===== config.mk =====
export PLATFORM = ihp-sg13g2
export DESIGN_NAME = logic_fn_exerciser
export DESIGN_NICKNAME = d
export VERILOG_FILES = /design/src/rtl/lab_pkg.sv /design/src/rtl/settle_timer.sv /design/src/rtl/logic_fn_exerciser.sv
export SDC_FILE = /design/constraint.sdc
export NUM_CORES = 1
export LEC_CHECK = 0
export BUFFER_PORTS_ARGS = -buffer_cell sg13g2_buf_4
export CORE_AREA = 20 20 83 86
export CTS_CLUSTER_SIZE = 8
export DETAILED_ROUTE_END_ITERATION = 16
export DIE_AREA = 0 0 103 106
export PLACE_DENSITY_LB_ADDON = 0.12
export REMOVE_ABC_BUFFERS = 1
export SLEW_MARGIN = 20
export SYNTH_ARGS = -nofsm -noshare
export SYNTH_HDL_FRONTEND = slang
export SYNTH_SLANG_ARGS = --single-unit

===== constraint.sdc =====
create_clock -name clk -period 1.28 [get_ports clk]
set_input_delay 0.256 -clock clk [delete_from_list [all_inputs] [get_ports clk]]
set_output_delay 0.256 -clock clk [all_outputs]
set_load 0.05 [all_outputs]

===== src/rtl/lab_pkg.sv =====
// lab_pkg: shared types and constants for the gate-lab exerciser
package lab_pkg;
  typedef enum logic [1:0] {IDLE, SETTLE, SAMPLE, DONE} exer_state_t;
  localparam logic [7:0] FN_A_B_OR_C_TT = 8'hE0;
  localparam int VEC_W = 3;
endpackage


===== src/rtl/settle_timer.sv =====
// settle_timer: down-counter that holds each vector for a programmable settle time
module settle_timer (
  input  logic       clk,
  input  logic       rst_n,
  input  logic       load,
  input  logic [3:0] load_val,
  output logic       expired
);
  logic [3:0] cnt;
  // reload on entry to SETTLE, then count down and park at zero
  always_ff @(posedge clk or negedge rst_n)
    if (!rst_n) cnt <= '0;
    else if (load) cnt <= load_val;
    else if (cnt != 4'd0) cnt <= cnt - 4'd1;
  assign expired = cnt == 4'd0;
endmodule


===== src/rtl/logic_fn_exerciser.sv =====
// logic_fn_exerciser: sweeps all {A,B,C} vectors through a circuit and scores F against a truth table
module logic_fn_exerciser import lab_pkg::*; #(
  parameter int         SETTLE_CYCLES = 2,
  parameter logic [7:0] GOLDEN_TT     = FN_A_B_OR_C_TT
) (
  input  logic             clk,
  input  logic             rst_n,
  input  logic             start,
  input  logic             abort,
  input  logic             f_in,
  output logic             a_out,
  output logic             b_out,
  output logic             c_out,
  output logic             busy,
  output logic             done,
  output logic             pass,
  output logic [3:0]       err_cnt,
  output logic             first_fail,
  output logic [VEC_W-1:0] first_fail_vec
);
  exer_state_t state, state_nx;
  logic [VEC_W-1:0] vec;
  logic start_q, expired, last, miss, load, scoring;
  assign last = vec == VEC_W'(7);
  assign miss = f_in != GOLDEN_TT[vec];
  assign scoring = state == SAMPLE && !abort;
  assign load = (state == IDLE && start_q) || (scoring && !last);
  settle_timer u_timer (
    .clk      (clk),
    .rst_n    (rst_n),
    .load     (load),
    .load_val (4'(SETTLE_CYCLES - 1)),
    .expired  (expired)
  );
  // next-state: abort beats everything while the sweep is running
  always_comb begin
    state_nx = state;
    case (state)
      IDLE:    state_nx = start_q ? SETTLE : IDLE;
      SETTLE:  state_nx = abort ? IDLE : expired ? SAMPLE : SETTLE;
      SAMPLE:  state_nx = abort ? IDLE : last ? DONE : SETTLE;
      default: state_nx = IDLE;
    endcase
  end
  // state register; start is registered and only captured while idle, so a
  // pulse landing in any busy cycle (DONE included) is dropped
  always_ff @(posedge clk or negedge rst_n)
    if (!rst_n) begin
      state   <= IDLE;
      start_q <= 1'b0;
    end else begin
      state   <= state_nx;
      start_q <= start && state == IDLE;
    end
  // vector stepping and scoring; results clear only when a sweep is accepted
  always_ff @(posedge clk or negedge rst_n)
    if (!rst_n) begin
      vec            <= '0;
      err_cnt        <= '0;
      first_fail_vec <= '0;
      pass           <= 1'b0;
    end else if (state == IDLE && start_q) begin
      vec            <= '0;
      err_cnt        <= '0;
      first_fail_vec <= '0;
      pass           <= 1'b0;
    end else if (scoring) begin
      if (miss) err_cnt <= err_cnt + 4'd1;
      if (miss && err_cnt == 4'd0) first_fail_vec <= vec;
      if (last) pass <= err_cnt == 4'd0 && !miss;
      else vec <= vec + VEC_W'(1);
    end
  assign first_fail = err_cnt != 4'd0;
  assign busy = state != IDLE;
  assign done = state == DONE;
  assign {a_out, b_out, c_out} = (state == SETTLE || state == SAMPLE) ? vec : '0;
endmodule

Yosys cells after proc, flatten, opt, wreduce, memory -nomap -nowiden
Memory sizes are Yosys's and may differ from the RTL's.
Index checks and enable logic that the tools add are counted.
Cells by class
  muxes and demuxes: 22
  magnitude comparators: 1
  equality and inequality tests: 6
  add/subtract/negate cells: 3
  reduce and logical (&&, ||, !) cells: 26
Operator list (number)
  3-bit 2-to-1 mux: 7
  4-bit 2-to-1 mux: 5
  2-bit nonzero test: 6
  4-bit zero test: 2
  2-bit 2-to-1 mux: 4
  2-bit AND reduction: 4
  4-bit nonzero test: 2
  1-bit logical AND: 6
  2-bit one-hot mux with 3 select lines: 1
  1-bit 2-to-1 mux: 5
  4-bit by 1-bit adder with 4-bit output, second input constant: 1
  2-bit == test, second input constant: 2
  3-bit by 4-bit < comparator with 1-bit output, second input constant: 1
  4-bit by 1-bit subtractor with 4-bit output, second input constant: 1
  3-bit by 1-bit adder with 3-bit output, second input constant: 1
  3-bit == test, second input constant: 1
  1-bit zero test: 3
  2-bit by 1-bit == test with 1-bit output, second input constant: 1
  2-bit zero test: 1
  1-bit logical OR: 2
  2-bit by 1-bit != test with 1-bit output, second input constant: 1
  1-bit != test: 1
Word-level totals
  memories: 1
  word-level logic and storage cells: 66
  input port bits: 5
  output and inout bits: 14
  register bits after elaboration: 18
  bits in read-only memories: 8
Memory list
  (no name shown): words 8, bits a word 1, read ports 1, clocked after memory_dff 0, wr ports 0, line logic_fn_exerciser.sv:25  | assign miss = f_in != GOLDEN_TT[vec];

Logic depth before layout (Yosys ltp)
Gate-level depths: netlist of run 1.
  word-level depth: 8
  depth in mapped cells: 5
  depth with buffers taken out: 4

Modules after synthesis
Synthesis of run 1 repeated with hierarchy kept, for this count alone.
Second synthesis, totals
  cell total of the unflattened synthesis: 120
  area, all modules: 1859.6 µm²
By module, submodules not included
  logic_fn_exerciser: area an instance 1494.9 µm², times used 1, cells each 100, sequential area each 685.8 µm²
  settle_timer: area an instance 364.7 µm², times used 1, cells each 20, sequential area each 196.0 µm²

Worst setup path after synthesis of run 1
Ideal clock, no wire load.
  path kind: register to register
  start: register err_cnt[1]
  end: register first_fail_vec[0]
  slack: 0.095 ns
  clock period less this slack: 1.185 ns
  data required time: 1.148 ns
  arrival time: 1.053 ns
  path buffers: 0
  stages on the path, launching flop included: 5
  library setup time: 0.132 ns
  cell sequence: dfrbpq_1 or4_1 nor3_1 nand3_1 o21ai_1
Between the ends
  word-level cells in the longest chain between the ends: 4
RTL lines
  start: declaration: line logic_fn_exerciser.sv:17  | output logic [3:0] err_cnt,
  start signal: assignment: line logic_fn_exerciser.sv:68  | if (miss) err_cnt <= err_cnt + 4'd1;
  4-bit zero test: line logic_fn_exerciser.sv:69  | if (miss && err_cnt == 4'd0) first_fail_vec <= vec;
  1-bit logical AND: line logic_fn_exerciser.sv:69
  2-bit nonzero test (no line)
  2-bit AND reduction (no line)
  end signal: assignment: line logic_fn_exerciser.sv:69
  end: declaration: line logic_fn_exerciser.sv:19  | output logic [VEC_W-1:0] first_fail_vec
Every way passes these cells.
A chain may end at the register's enable or synchronous reset.

Final worst setup path of run 1
  start: register state[1]
  end: output a_out
Between the ends
  word-level cells in the longest chain between the ends: 3
  elaborated cells on any way between the ends: 4
  those cells by class: 2 x eq/ne; 1 x mux; 1 x reduce/logical
RTL lines
  start: declaration: line logic_fn_exerciser.sv:21  | exer_state_t state, state_nx;
  start signal: assignment: line logic_fn_exerciser.sv:52  | state <= state_nx;
  2-bit by 1-bit == test with 1-bit output / 2-bit == test (equally long branches): line logic_fn_exerciser.sv:76  | assign {a_out, b_out, c_out} = (state == SETTLE || state == SAMPLE) ? vec : '0;
  1-bit logical OR *: line logic_fn_exerciser.sv:76
  3-bit 2-to-1 mux *: line logic_fn_exerciser.sv:76
  end: declaration: line logic_fn_exerciser.sv:11  | output logic a_out,
Mark *: on every way between the ends. The rest lies on a longest branch, timed or not.

==> results of run 1 <==
## per-layer routing
metal | GRT usage, % | part of all wire (%) | up-vias
Metal2 | 11.8 | 52 | 380
Metal3 | 7.31 | 47 | 6
Metal1 | - | - | 450
Metal5 | 0 | 0 | -
Metal4 | 0 | 1.3 | 0
## power breakdown
part           switching (µW)  internal (µW)  total, µW
clock network             128           82.3        210
logic                     482            293        775
registers                 101            985       1090
## cells by family after synthesis
logic type	after synthesis	share of synthesized area, %
buffers and inverters	12	4.10
multiplexers	1	1.16
AO/OA/AOI/OAI	25	14.7
flip-flops	18	51.1
XOR/XNOR	4	3.36
AND/OR/NAND/NOR	48	25.6
## stage by stage
stage	hold WS (ps)	worst slack, ps	cell area, µm²
floorplan	254	94.8	1710
global placement	265	221	2020
detailed placement	274	209	2020
CTS	195	118	2080
global route	177	32.1	2080
finish	202	139	2080
## how the worst max path moves through the flow
| stage | startpoint | end | depth (start not counted) |
|---|---|---|---|
| after floorplan | err_cnt[1]$_DFFE_PN0P_ | first_fail_vec[0]$_DFFE_PN0P_ | 4 |
| after global placement | abort | u_timer.cnt[0]$_DFFE_PN0P_ | 5 |
| after detailed placement | abort | vec[0]$_DFFE_PN0P_ | 6 |
| after CTS | state[1]$_DFF_PN0_ | a_out | 3 |
| after global routing | state[1]$_DFF_PN0_ | a_out | 3 |
| final | state[1]$_DFF_PN0_ | a_out | 3 |
## cell type report
cell class | instances | area [µm²]
clock buffer | 5 | 45.4
clock inverter | 2 | 10.9
fill | 219 | 1690
inverter | 10 | 54.4
multi-input combinational | 78 | 775
sequential | 18 | 882
timing repair buffer | 25 | 312
## cell usage in the layout, fill, tap and decap left out, drive strengths merged, types with 4 or more instances in the layout
| cell | netlist | final |
|---|---|---|
| inv | 10 | 12 |
| nor2 | 7 | 7 |
| o21ai | 11 | 11 |
| nor3 | 5 | 5 |
| nand2 | 9 | 9 |
| nand3 | 6 | 6 |
| dfrbpq | 18 | 18 |
| a21oi | 6 | 6 |
| or2 | 4 | 4 |
| buf | 2 | 30 |
| and2 | 5 | 5 |
## flip-flops by register name (all words and copies together), names as in the netlist
register        count
pass                1
err_cnt             4
state               2
start_q             1
vec                 3
u_timer.cnt         4
first_fail_vec      3
==> results by group, run 1 <==
Run status
  • Status: finished, final reports clean

Clock network
  • Post-CTS Setup Bufs: 0
  • Hold_buf cts: 0
  • CTS buffer count: 5
  • Clock latency on the worst-skew pair: 200 ps
  • Reg clk slew, reported paths: 60 ps
  • Clk buf depth: 2
  • Sink Count: 18
  • CTS tree: built
  • CTS root buffer: buf_2
  • H-tree levels: 2
  • PostCTS Resize Cnt: 0

Placement
  • Final HPWL from detailed placement: 2400 µm
  • Placed instance count: 131
  • GP Congestion: 0.476
  • Port Buf Inserts: 18

Power
  • Worst VDD drop: 5.16 mV
  • Static Leak: 0.115 µW
  • PD cells: 996 nW/µm²
  • Power Total: 2070 µW

Timing
  • Max_slew headroom: 86.0%
  • TNS Setup: 0 ps
  • Setup-failing EPs final: 0
  • Max-fanout violation count: 0
  • Slew Limit Fails: 0
  • RSZ-0062 raised after global routing: false
  • Fmax: 877 MHz
  • Clk_skew: 9.12 ps
  • Tcrit/Tclk final: 89.1%
  • Fin. Hold Viols: 0
  • Min Tclk post-route: 1140 ps
  • Worst-margin pin slew: 352 ps

Critical path
  • Worst path top cell family by delay: flip-flops
  • CP max-delay cell: dfrbpq_1
  • Crit path DAT: 880 ps
  • RR Endpoint: first_fail_vec[1]$_DFFE_PN0P_
  • Startpoint types: flip-flop
  • R2r setup slk: 230 ps
  • CP Cell Sequence: xor2_1 -> and2_1 -> buf_4
  • Worst Path Required: 1020 ps
  • Crit Path Category: reg -> out
  • Worst R2R Path Depth: 4
  • CP Max Fanout: 6
  • Bufs and invs on worst path: 1
  • Critical Path Max Stage Delay: 260 ps
  • FF-to-FF Start: err_cnt[1]$_DFFE_PN0P_
  • Critical Path Sink Type: output port

Yosys
  • Post-synth top cells: dfrbpq_1 (18), o21ai_1 (11), inv_1 (10), nand2_1 (8)
  • Biggest area consumer among synthesized cells: dfrbpq_1
  • Yosys warns: 1
  • Mean post-synth cell area: 16.0 µm²
  • Area contributors post-synth: dfrbpq_1 (51%), o21ai_1 (5.8%), nand2_1 (3.4%), inv_1 (3.2%), a21oi_1 (3.2%)
  • Cell variety after synth: 28
  • Ys flop type: dfrbpq_1
  • Count leader, synth: dfrbpq_1
  • Seq cells post-synth: 18
  • Synth Cell Area: 1730 µm²
  • Post-Synthesis Cells: 108
  • Synth top area share: 51.1%
  • Register area share after synthesis: 51.1%

Layout
  • Ant diodes: 0
  • Fin util: 55.1%
  • Final net count: 143
  • Share of layout cells above drive strength 1: 20.3%
  • Post-route insts no fill: 138
  • Area Overhead vs Synth: 20.4%

Flow run
  • Max cap viols: 0

Die
  • Die Span Y: 106 µm
  • DIE AREA: 10900 µm²
  • Num ports: 19
  • Core box area: 3770 µm²
  • Die Wd: 103 µm
  • Tapcells: 0
  • Initial Util: 45.8%
  • Site row count: 16

Global routing
  • Initial antenna violation count: 0
  • Largest net degree at the start of global routing: 9
  • Vias in the first global route: 879
  • Total track usage: 4.61%
  • Global-route wire length before repair: 5350 µm
  • Gr ovfl total: 0

Route
  • Via count: 836
  • Remaining DRCs: 0
  • Post-route ant nets: 0
  • Wire length on Metal2: 1650 µm
  • First-iteration detailed-routing DRC count: 66
  • Metal3 WL: 1480 µm
  • Metal4 WL post-DR: 42 µm
  • Pre-antenna DRT Iters: 4
  • Avg WL per Cell: 23.0 µm
  • Via density: 6.06
  • Drt total wl: 3170 µm

Min path
  • WHS Path Cells: 2
  • Hold EP: start_q$_DFF_PN0_
  • Hold WC Path Type: in -> reg
  • Hold Crit Start: start
(Power assumes the default switching activity.)
==> run 2: changes to the inputs <==
CELL_PAD_IN_SITES_DETAIL_PLACEMENT = 0   (was default)
CELL_PAD_IN_SITES_GLOBAL_PLACEMENT = 2   (was default)
CORE_AREA = default   (was 20 20 83 86)
CORE_MARGIN = 20   (was default)
CORE_UTILIZATION = 35   (was default)
DIE_AREA = default   (was 0 0 103 106)
==> results by group, run 2 (same netlist as run 1, synthesis figures left out) <==
Global routing
  • Vias in the first global route: 929 (was 879)
  • Gr ovfl total: 0 (unchanged)
  • Total track usage: 4.18% (was 4.61%)
  • Global-route wire length before repair: 5510 µm (was 5350 µm)
  • Initial antenna violation count: 0 (unchanged)
  • Largest net degree at the start of global routing: 9 (unchanged)

Clock network
  • Hold_buf cts: 0 (unchanged)
  • CTS buffer count: 5 (unchanged)
  • Clk buf depth: 2 (unchanged)
  • Sink Count: 18 (unchanged)
  • CTS root buffer: buf_4 (was buf_2)
  • PostCTS Resize Cnt: 0 (unchanged)
  • H-tree levels: 2 (unchanged)
  • Reg clk slew, reported paths: 40 ps (was 60 ps)
  • Post-CTS Setup Bufs: 0 (unchanged)
  • Clock latency on the worst-skew pair: 190 ps (was 200 ps)
  • CTS tree: built (unchanged)

Die
  • Num ports: 19 (unchanged)
  • Initial Util: 38.4% (was 45.8%)
  • Die Wd: 110 µm (was 103 µm)
  • DIE AREA: 12200 µm² (was 10900 µm²)
  • Site row count: 17 (was 16)
  • Tapcells: 0 (unchanged)
  • Core box area: 4500 µm² (was 3770 µm²)
  • Die Span Y: 110 µm (was 106 µm)

Timing
  • Max-fanout violation count: 0 (unchanged)
  • Slew Limit Fails: 0 (unchanged)
  • Tcrit/Tclk final: 87.1% (was 89.1%)
  • RSZ-0062 raised after global routing: false (unchanged)
  • Max_slew headroom: 87.0% (was 86.0%)
  • Min Tclk post-route: 1110 ps (was 1140 ps)
  • Setup-failing EPs final: 0 (unchanged)
  • Clk_skew: 3.49 ps (was 9.12 ps)
  • Fin. Hold Viols: 0 (unchanged)
  • Fmax: 897 MHz (was 877 MHz)
  • Worst-margin pin slew: 325 ps (was 352 ps)
  • TNS Setup: 0 ps (unchanged)

Route
  • Via count: 855 (was 836)
  • Post-route ant nets: 0 (unchanged)
  • First-iteration detailed-routing DRC count: 27 (was 66)
  • Avg WL per Cell: 24.0 µm (was 23.0 µm)
  • Metal3 WL: 1550 µm (was 1480 µm)
  • Wire length on Metal2: 1680 µm (was 1650 µm)
  • Drt total wl: 3320 µm (was 3170 µm)
  • Metal4 WL post-DR: 84 µm (was 42 µm)
  • Pre-antenna DRT Iters: 4 (unchanged)
  • Remaining DRCs: 0 (unchanged)
  • Via density: 6.20 (was 6.06)

Layout
  • Final net count: 143 (unchanged)
  • Ant diodes: 0 (unchanged)
  • Area Overhead vs Synth: 22.0% (was 20.4%)
  • Most frequent cells in the layout: buf_4 (23), dfrbpq_1 (18), inv_1 (12) (was dfrbpq_1 (18), buf_4 (18), inv_1 (12))
  • Final instance area: 2110 µm² (was 2080 µm²)
  • Biggest regs: err_cnt x4, u_timer.cnt x4 (unchanged)
  • Share of layout cells above drive strength 1: 20.3% (unchanged)
  • Most common cell after layout, fill and taps aside: buf_4
  • Post-route insts no fill: 138 (unchanged)

Power
  • Static Leak: 0.161 µW (was 0.115 µW)
  • Power Total: 2160 µW (was 2070 µW)
  • PD cells: 1020 nW/µm² (was 996 nW/µm²)
  • Worst VDD drop: 5.85 mV (was 5.16 mV)

Placement
  • Placed instance count: 131 (unchanged)
  • Final HPWL from detailed placement: 2520 µm (was 2400 µm)
  • Port Buf Inserts: 18 (unchanged)
  • Placed Instance Area: 2020 µm² (unchanged)
  • GP Congestion: 0.489 (was 0.476)

Critical path
  • Worst Path Required: 1020 ps (about the same)
  • CP Max Fanout: 6 (unchanged)
  • Crit Path Category: reg -> out (unchanged)
  • Critical Path Sink Type: output port (unchanged)
  • Critical Path Max Stage Delay: 260 ps (about the same)
  • CP max-delay cell: dfrbpq_1 (unchanged)
  • CP Cell Sequence: xor2_1 -> and2_1 -> buf_4 (unchanged)
  • Startpoint types: flip-flop (unchanged)
  • Crit path DAT: 860 ps (was 880 ps)

Flow run
  • Max cap viols: 0 (unchanged)

Run status
  • Status: finished, final reports clean (unchanged)

Min path
  • Hold WC Path Type: in -> reg (unchanged)
==> run 2: worst max-delay path, delay by kind of cell, from the launching register on <==
family,cells,cell delay (ps)
AND/OR/NAND/NOR,1,120
XOR/XNOR,1,170
buffers and inverters,1,120
flip-flops,1,260
==> run 2: path summary, 6_finish.rpt <==
path / start / to / slack [ps] / cells past startpoint
max in group asynchronous: rst_n / err_cnt[0]$_DFFE_PN0P_ / 730 / 2
min in group asynchronous: rst_n / u_timer.cnt[0]$_DFFE_PN0P_ / 250 / 1
min: start / start_q$_DFF_PN0_ / 220 / 2
max reg2reg: vec[0]$_DFFE_PN0P_ / pass$_DFFE_PN0P_ / 190 / 5
min reg2reg: u_timer.cnt[3]$_DFFE_PN0P_ / u_timer.cnt[3]$_DFFE_PN0P_ / 280 / 2
max: state[1]$_DFF_PN0_ / c_out / 170 / 3
==> run 2: report_power, final <==
part           switching, µW  internal [µW]  total (µW)
logic                    489            297         785
registers                103            989        1090
clock network            131            148         279
total                    723           1430        2160
==> run 2: layout make-up <==
type / count / area, µm²
clock buffers: 5 / 72.6
clock inverters: 2 / 10.9
fillers: 274 / 2400
inverters: 10 / 54.4
multi-input cells: 78 / 775
flip-flops and latches: 18 / 882
repair buffers: 25 / 312
==> run 2: through the flow <==
stage          setup slack, ps  util (%)  hold slack, ps
2_1_floorplan             94.8         -             254
3_3_place_gp               139      44.9             277
3_5_place_dp               116      44.9             270
4_1_cts                    138      46.8             211
5_1_grt                   59.7      46.8             204
6_report                   166      46.8             218
==> run 2: per-layer routing <==
layer | vias to the layer above | GRT usage (%) | part of all wire [%]
Metal3 | 14 | 6.77 | 47
Metal2 | 389 | 10.4 | 51
Metal1 | 452 | - | -
Metal5 | - | 0 | 0
Metal4 | 0 | 0 | 2.5
==> run 3: changes to the inputs <==
CORE_UTILIZATION = 36   (was 35)
SYNTH_HIERARCHICAL = 1   (was default)
==> results by group, run 3 <==
Run status
  • Status: finished, final reports clean (unchanged)

Timing
  • RSZ-0062 raised after global routing: false (unchanged)
  • Min Tclk post-route: 1150 ps (was 1110 ps)
  • Fin. Hold Viols: 0 (unchanged)
  • Setup-failing EPs final: 0 (unchanged)
  • Worst-margin pin slew: 259 ps (was 325 ps)
  • Max-fanout violation count: 0 (unchanged)
  • Max_slew headroom: 89.7% (was 87.0%)
  • Clk_skew: 5.43 ps (was 3.49 ps)
  • TNS Setup: 0 ps (unchanged)
  • Fmax: 867 MHz (was 897 MHz)
  • Slew Limit Fails: 0 (unchanged)
  • Tcrit/Tclk final: 90.1% (was 87.1%)

Yosys
  • Synth top area share: 47.4% (was 51.1%)
  • Seq cells post-synth: 18 (unchanged)
  • Post-synth top cells: dfrbpq_1 (18), nand2_1 (13), o21ai_1 (13), inv_1 (10) (was dfrbpq_1 (18), o21ai_1 (11), inv_1 (10), nand2_1 (8))
  • Biggest area consumer among synthesized cells: dfrbpq_1 (unchanged)
  • Yosys warns: 4 (was 1)
  • Synth Cell Area: 1860 µm² (was 1730 µm²)
  • Count leader, synth: dfrbpq_1 (unchanged)
  • Mean post-synth cell area: 15.5 µm² (was 16.0 µm²)
  • Register area share after synthesis: 47.4% (was 51.1%)
  • Ys flop type: dfrbpq_1 (unchanged)
  • Area contributors post-synth: dfrbpq_1 (47%), o21ai_1 (6.3%), nand2_1 (5.1%), and2_1 (3.4%), nand3_1 (3.4%) (was dfrbpq_1 (51%), o21ai_1 (5.8%), nand2_1 (3.4%), inv_1 (3.2%), a21oi_1 (3.2%))
  • Cell variety after synth: 33 (was 28)
  • Post-Synthesis Cells: 120 (was 108)

Critical path
  • Crit Path Category: reg -> out (unchanged)
  • Worst Path Required: 1020 ps (about the same)
  • CP Max Fanout: 8 (was 6)
  • Worst setup startpoint: state[1]$_DFF_PN0_ (unchanged)
  • FF-to-FF Start: vec[0]$_DFFE_PN0P_ (unchanged)
  • Startpoint types: flip-flop (unchanged)
  • Crit path DAT: 900 ps (was 860 ps)
  • Critical Path Sink Type: output port (unchanged)

Route
  • Remaining DRCs: 0 (unchanged)
  • Avg WL per Cell: 22.9 µm (was 24.0 µm)
  • Metal4 WL post-DR: 50 µm (was 84 µm)
  • Via count: 898 (was 855)
  • Max Used Layer: Metal4 (unchanged)
  • Post-route ant nets: 0 (unchanged)
  • Pre-antenna DRT Iters: 4 (unchanged)
  • Via density: 5.83 (was 6.20)
  • Wire length on Metal2: 1960 µm (was 1680 µm)
  • Metal3 WL: 1520 µm (was 1550 µm)
  • Drt total wl: 3530 µm (was 3320 µm)
  • First-iteration detailed-routing DRC count: 30 (was 27)

Layout
  • Fillers: 306 (was 274)
  • Register area: 882 µm² (unchanged)
  • Biggest regs: err_cnt x4, u_timer/cnt x4 (was err_cnt x4, u_timer.cnt x4)
  • Most common cell after layout, fill and taps aside: buf_4 (unchanged)
  • Area Overhead vs Synth: 21.2% (was 22.0%)
  • Final net count: 159 (was 143)
  • Most frequent cells in the layout: buf_4 (23), dfrbpq_1 (18), nand2_1 (13), o21ai_1 (13), inv_1 (12) (was buf_4 (23), dfrbpq_1 (18), inv_1 (12))
  • Multi-input logic area: 878 µm² (was 775 µm²)
  • Final instance area: 2250 µm² (was 2110 µm²)
  • Share of layout cells above drive strength 1: 19.5% (was 20.3%)
  • Post-route insts no fill: 154 (was 138)
  • Ant diodes: 0 (unchanged)

Min path
  • Hold WC Path Type: in -> reg (unchanged)
  • Hold Crit Start: start (unchanged)

Placement
  • Placed instance count: 147 (was 131)
  • Final HPWL from detailed placement: 2770 µm (was 2520 µm)
  • GP Congestion: 0.489 (about the same)
  • Placed Instance Area: 2170 µm² (was 2020 µm²)
  • Port Buf Inserts: 18 (unchanged)

Die
  • Core box area: 4870 µm² (was 4500 µm²)
  • Tapcells: 0 (unchanged)
  • Die Wd: 112 µm (was 110 µm)
  • Initial Util: 38.2% (was 38.4%)
  • Die Span Y: 112 µm (was 110 µm)
  • Num ports: 19 (unchanged)
  • Site row count: 18 (was 17)
  • DIE AREA: 12500 µm² (was 12200 µm²)

Flow run
  • Max cap viols: 0 (unchanged)

Clock network
  • PostCTS Resize Cnt: 0 (unchanged)
  • Post-CTS Setup Bufs: 0 (unchanged)
  • Reg clk slew, reported paths: 40 ps (about the same)
  • Hold_buf cts: 0 (unchanged)
  • Sink Count: 18 (unchanged)
  • Clk buf depth: 2 (unchanged)
  • CTS tree: built (unchanged)
  • CTS buffer count: 5 (unchanged)
  • H-tree levels: 2 (unchanged)
  • Clock latency on the worst-skew pair: 190 ps (about the same)
  • CTS root buffer: buf_4 (unchanged)

Global routing
  • Gr ovfl total: 0 (unchanged)
  • Global-route wire length before repair: 5830 µm (was 5510 µm)
  • Initial antenna violation count: 0 (unchanged)
  • Vias in the first global route: 946 (was 929)
  • Total track usage: 4.36% (was 4.18%)
  • Largest net degree at the start of global routing: 9 (unchanged)

Power
  • PD cells: 1040 nW/µm² (was 1020 nW/µm²)
  • Worst VDD drop: 6.77 mV (was 5.85 mV)
  • Static Leak: 0.173 µW (was 0.161 µW)
==> run 3: through the flow <==
step	power [µW]	hold WS, ps	utilization [%]	setup slack, ps
after floorplan	1760	308	-	95.7
after global placement	2070	292	44.6	147
after detailed placement	2070	297	44.6	183
after CTS	2370	202	46.3	108
after global routing	2480	193	46.3	40.0
final	2340	211	46.3	127
==> run 3: where the power goes <==
part | total, µW | switching (µW) | internal [µW]
clock network | 286 | 137 | 148
registers | 1170 | 134 | 1030
logic | 890 | 524 | 367
==> run 3: worst paths after layout <==
path / end / slack [ps] / depth (start not counted)
worst max register to register: err_cnt[0]$_DFFE_PN0P_ / 170 / 4
max in group asynchronous: vec[0]$_DFFE_PN0P_ / 720 / 2
worst max-delay path: c_out / 130 / 4
min in group asynchronous: state[0]$_DFF_PN0_ / 250 / 1
worst min-delay path: start_q$_DFF_PN0_ / 210 / 2
worst min register to register: first_fail_vec[2]$_DFFE_PN0P_ / 300 / 2
==> run 3: layout make-up <==
cell class / count / area share, %
multi-input cells: 88 / 39.0
inverters: 10 / 2.42
flip-flops and latches: 18 / 39.1
repair buffers: 27 / 14.5
clock buffers: 5 / 3.22
clock inverters: 2 / 0.483
tie cells: 4 / 1.29
==> run 3: cell families (layout without fill, tap and decap cells) <==
| family | count (synthesis) | after routing | synth area share [%] |
|---|---|---|---|
| multiplexers | 3 | 3 | 3.02 |
| other | 2 | 4 | 0.781 |
| XOR/XNOR | 2 | 2 | 1.56 |
| flip-flops | 18 | 18 | 47.4 |
| AND/OR/NAND/NOR | 55 | 55 | 27.5 |
| AO/OA/AOI/OAI | 28 | 28 | 15.1 |
| buffers and inverters | 12 | 44 | 4.59 |
==> run 3: critical path, stage by stage, from the launching register on <==
cell,delay (ps)
dfrbpq_1,260
nand2b_1,140
nand2_1,80
and2_1,100
buf_4,120
==> run 3: per-layer routing <==
layer   vias up  global-route usage (%)
Metal4        0                       0
Metal5        -                       0
Metal1      500                       -
Metal2      392                    11.3
Metal3        6                    6.72
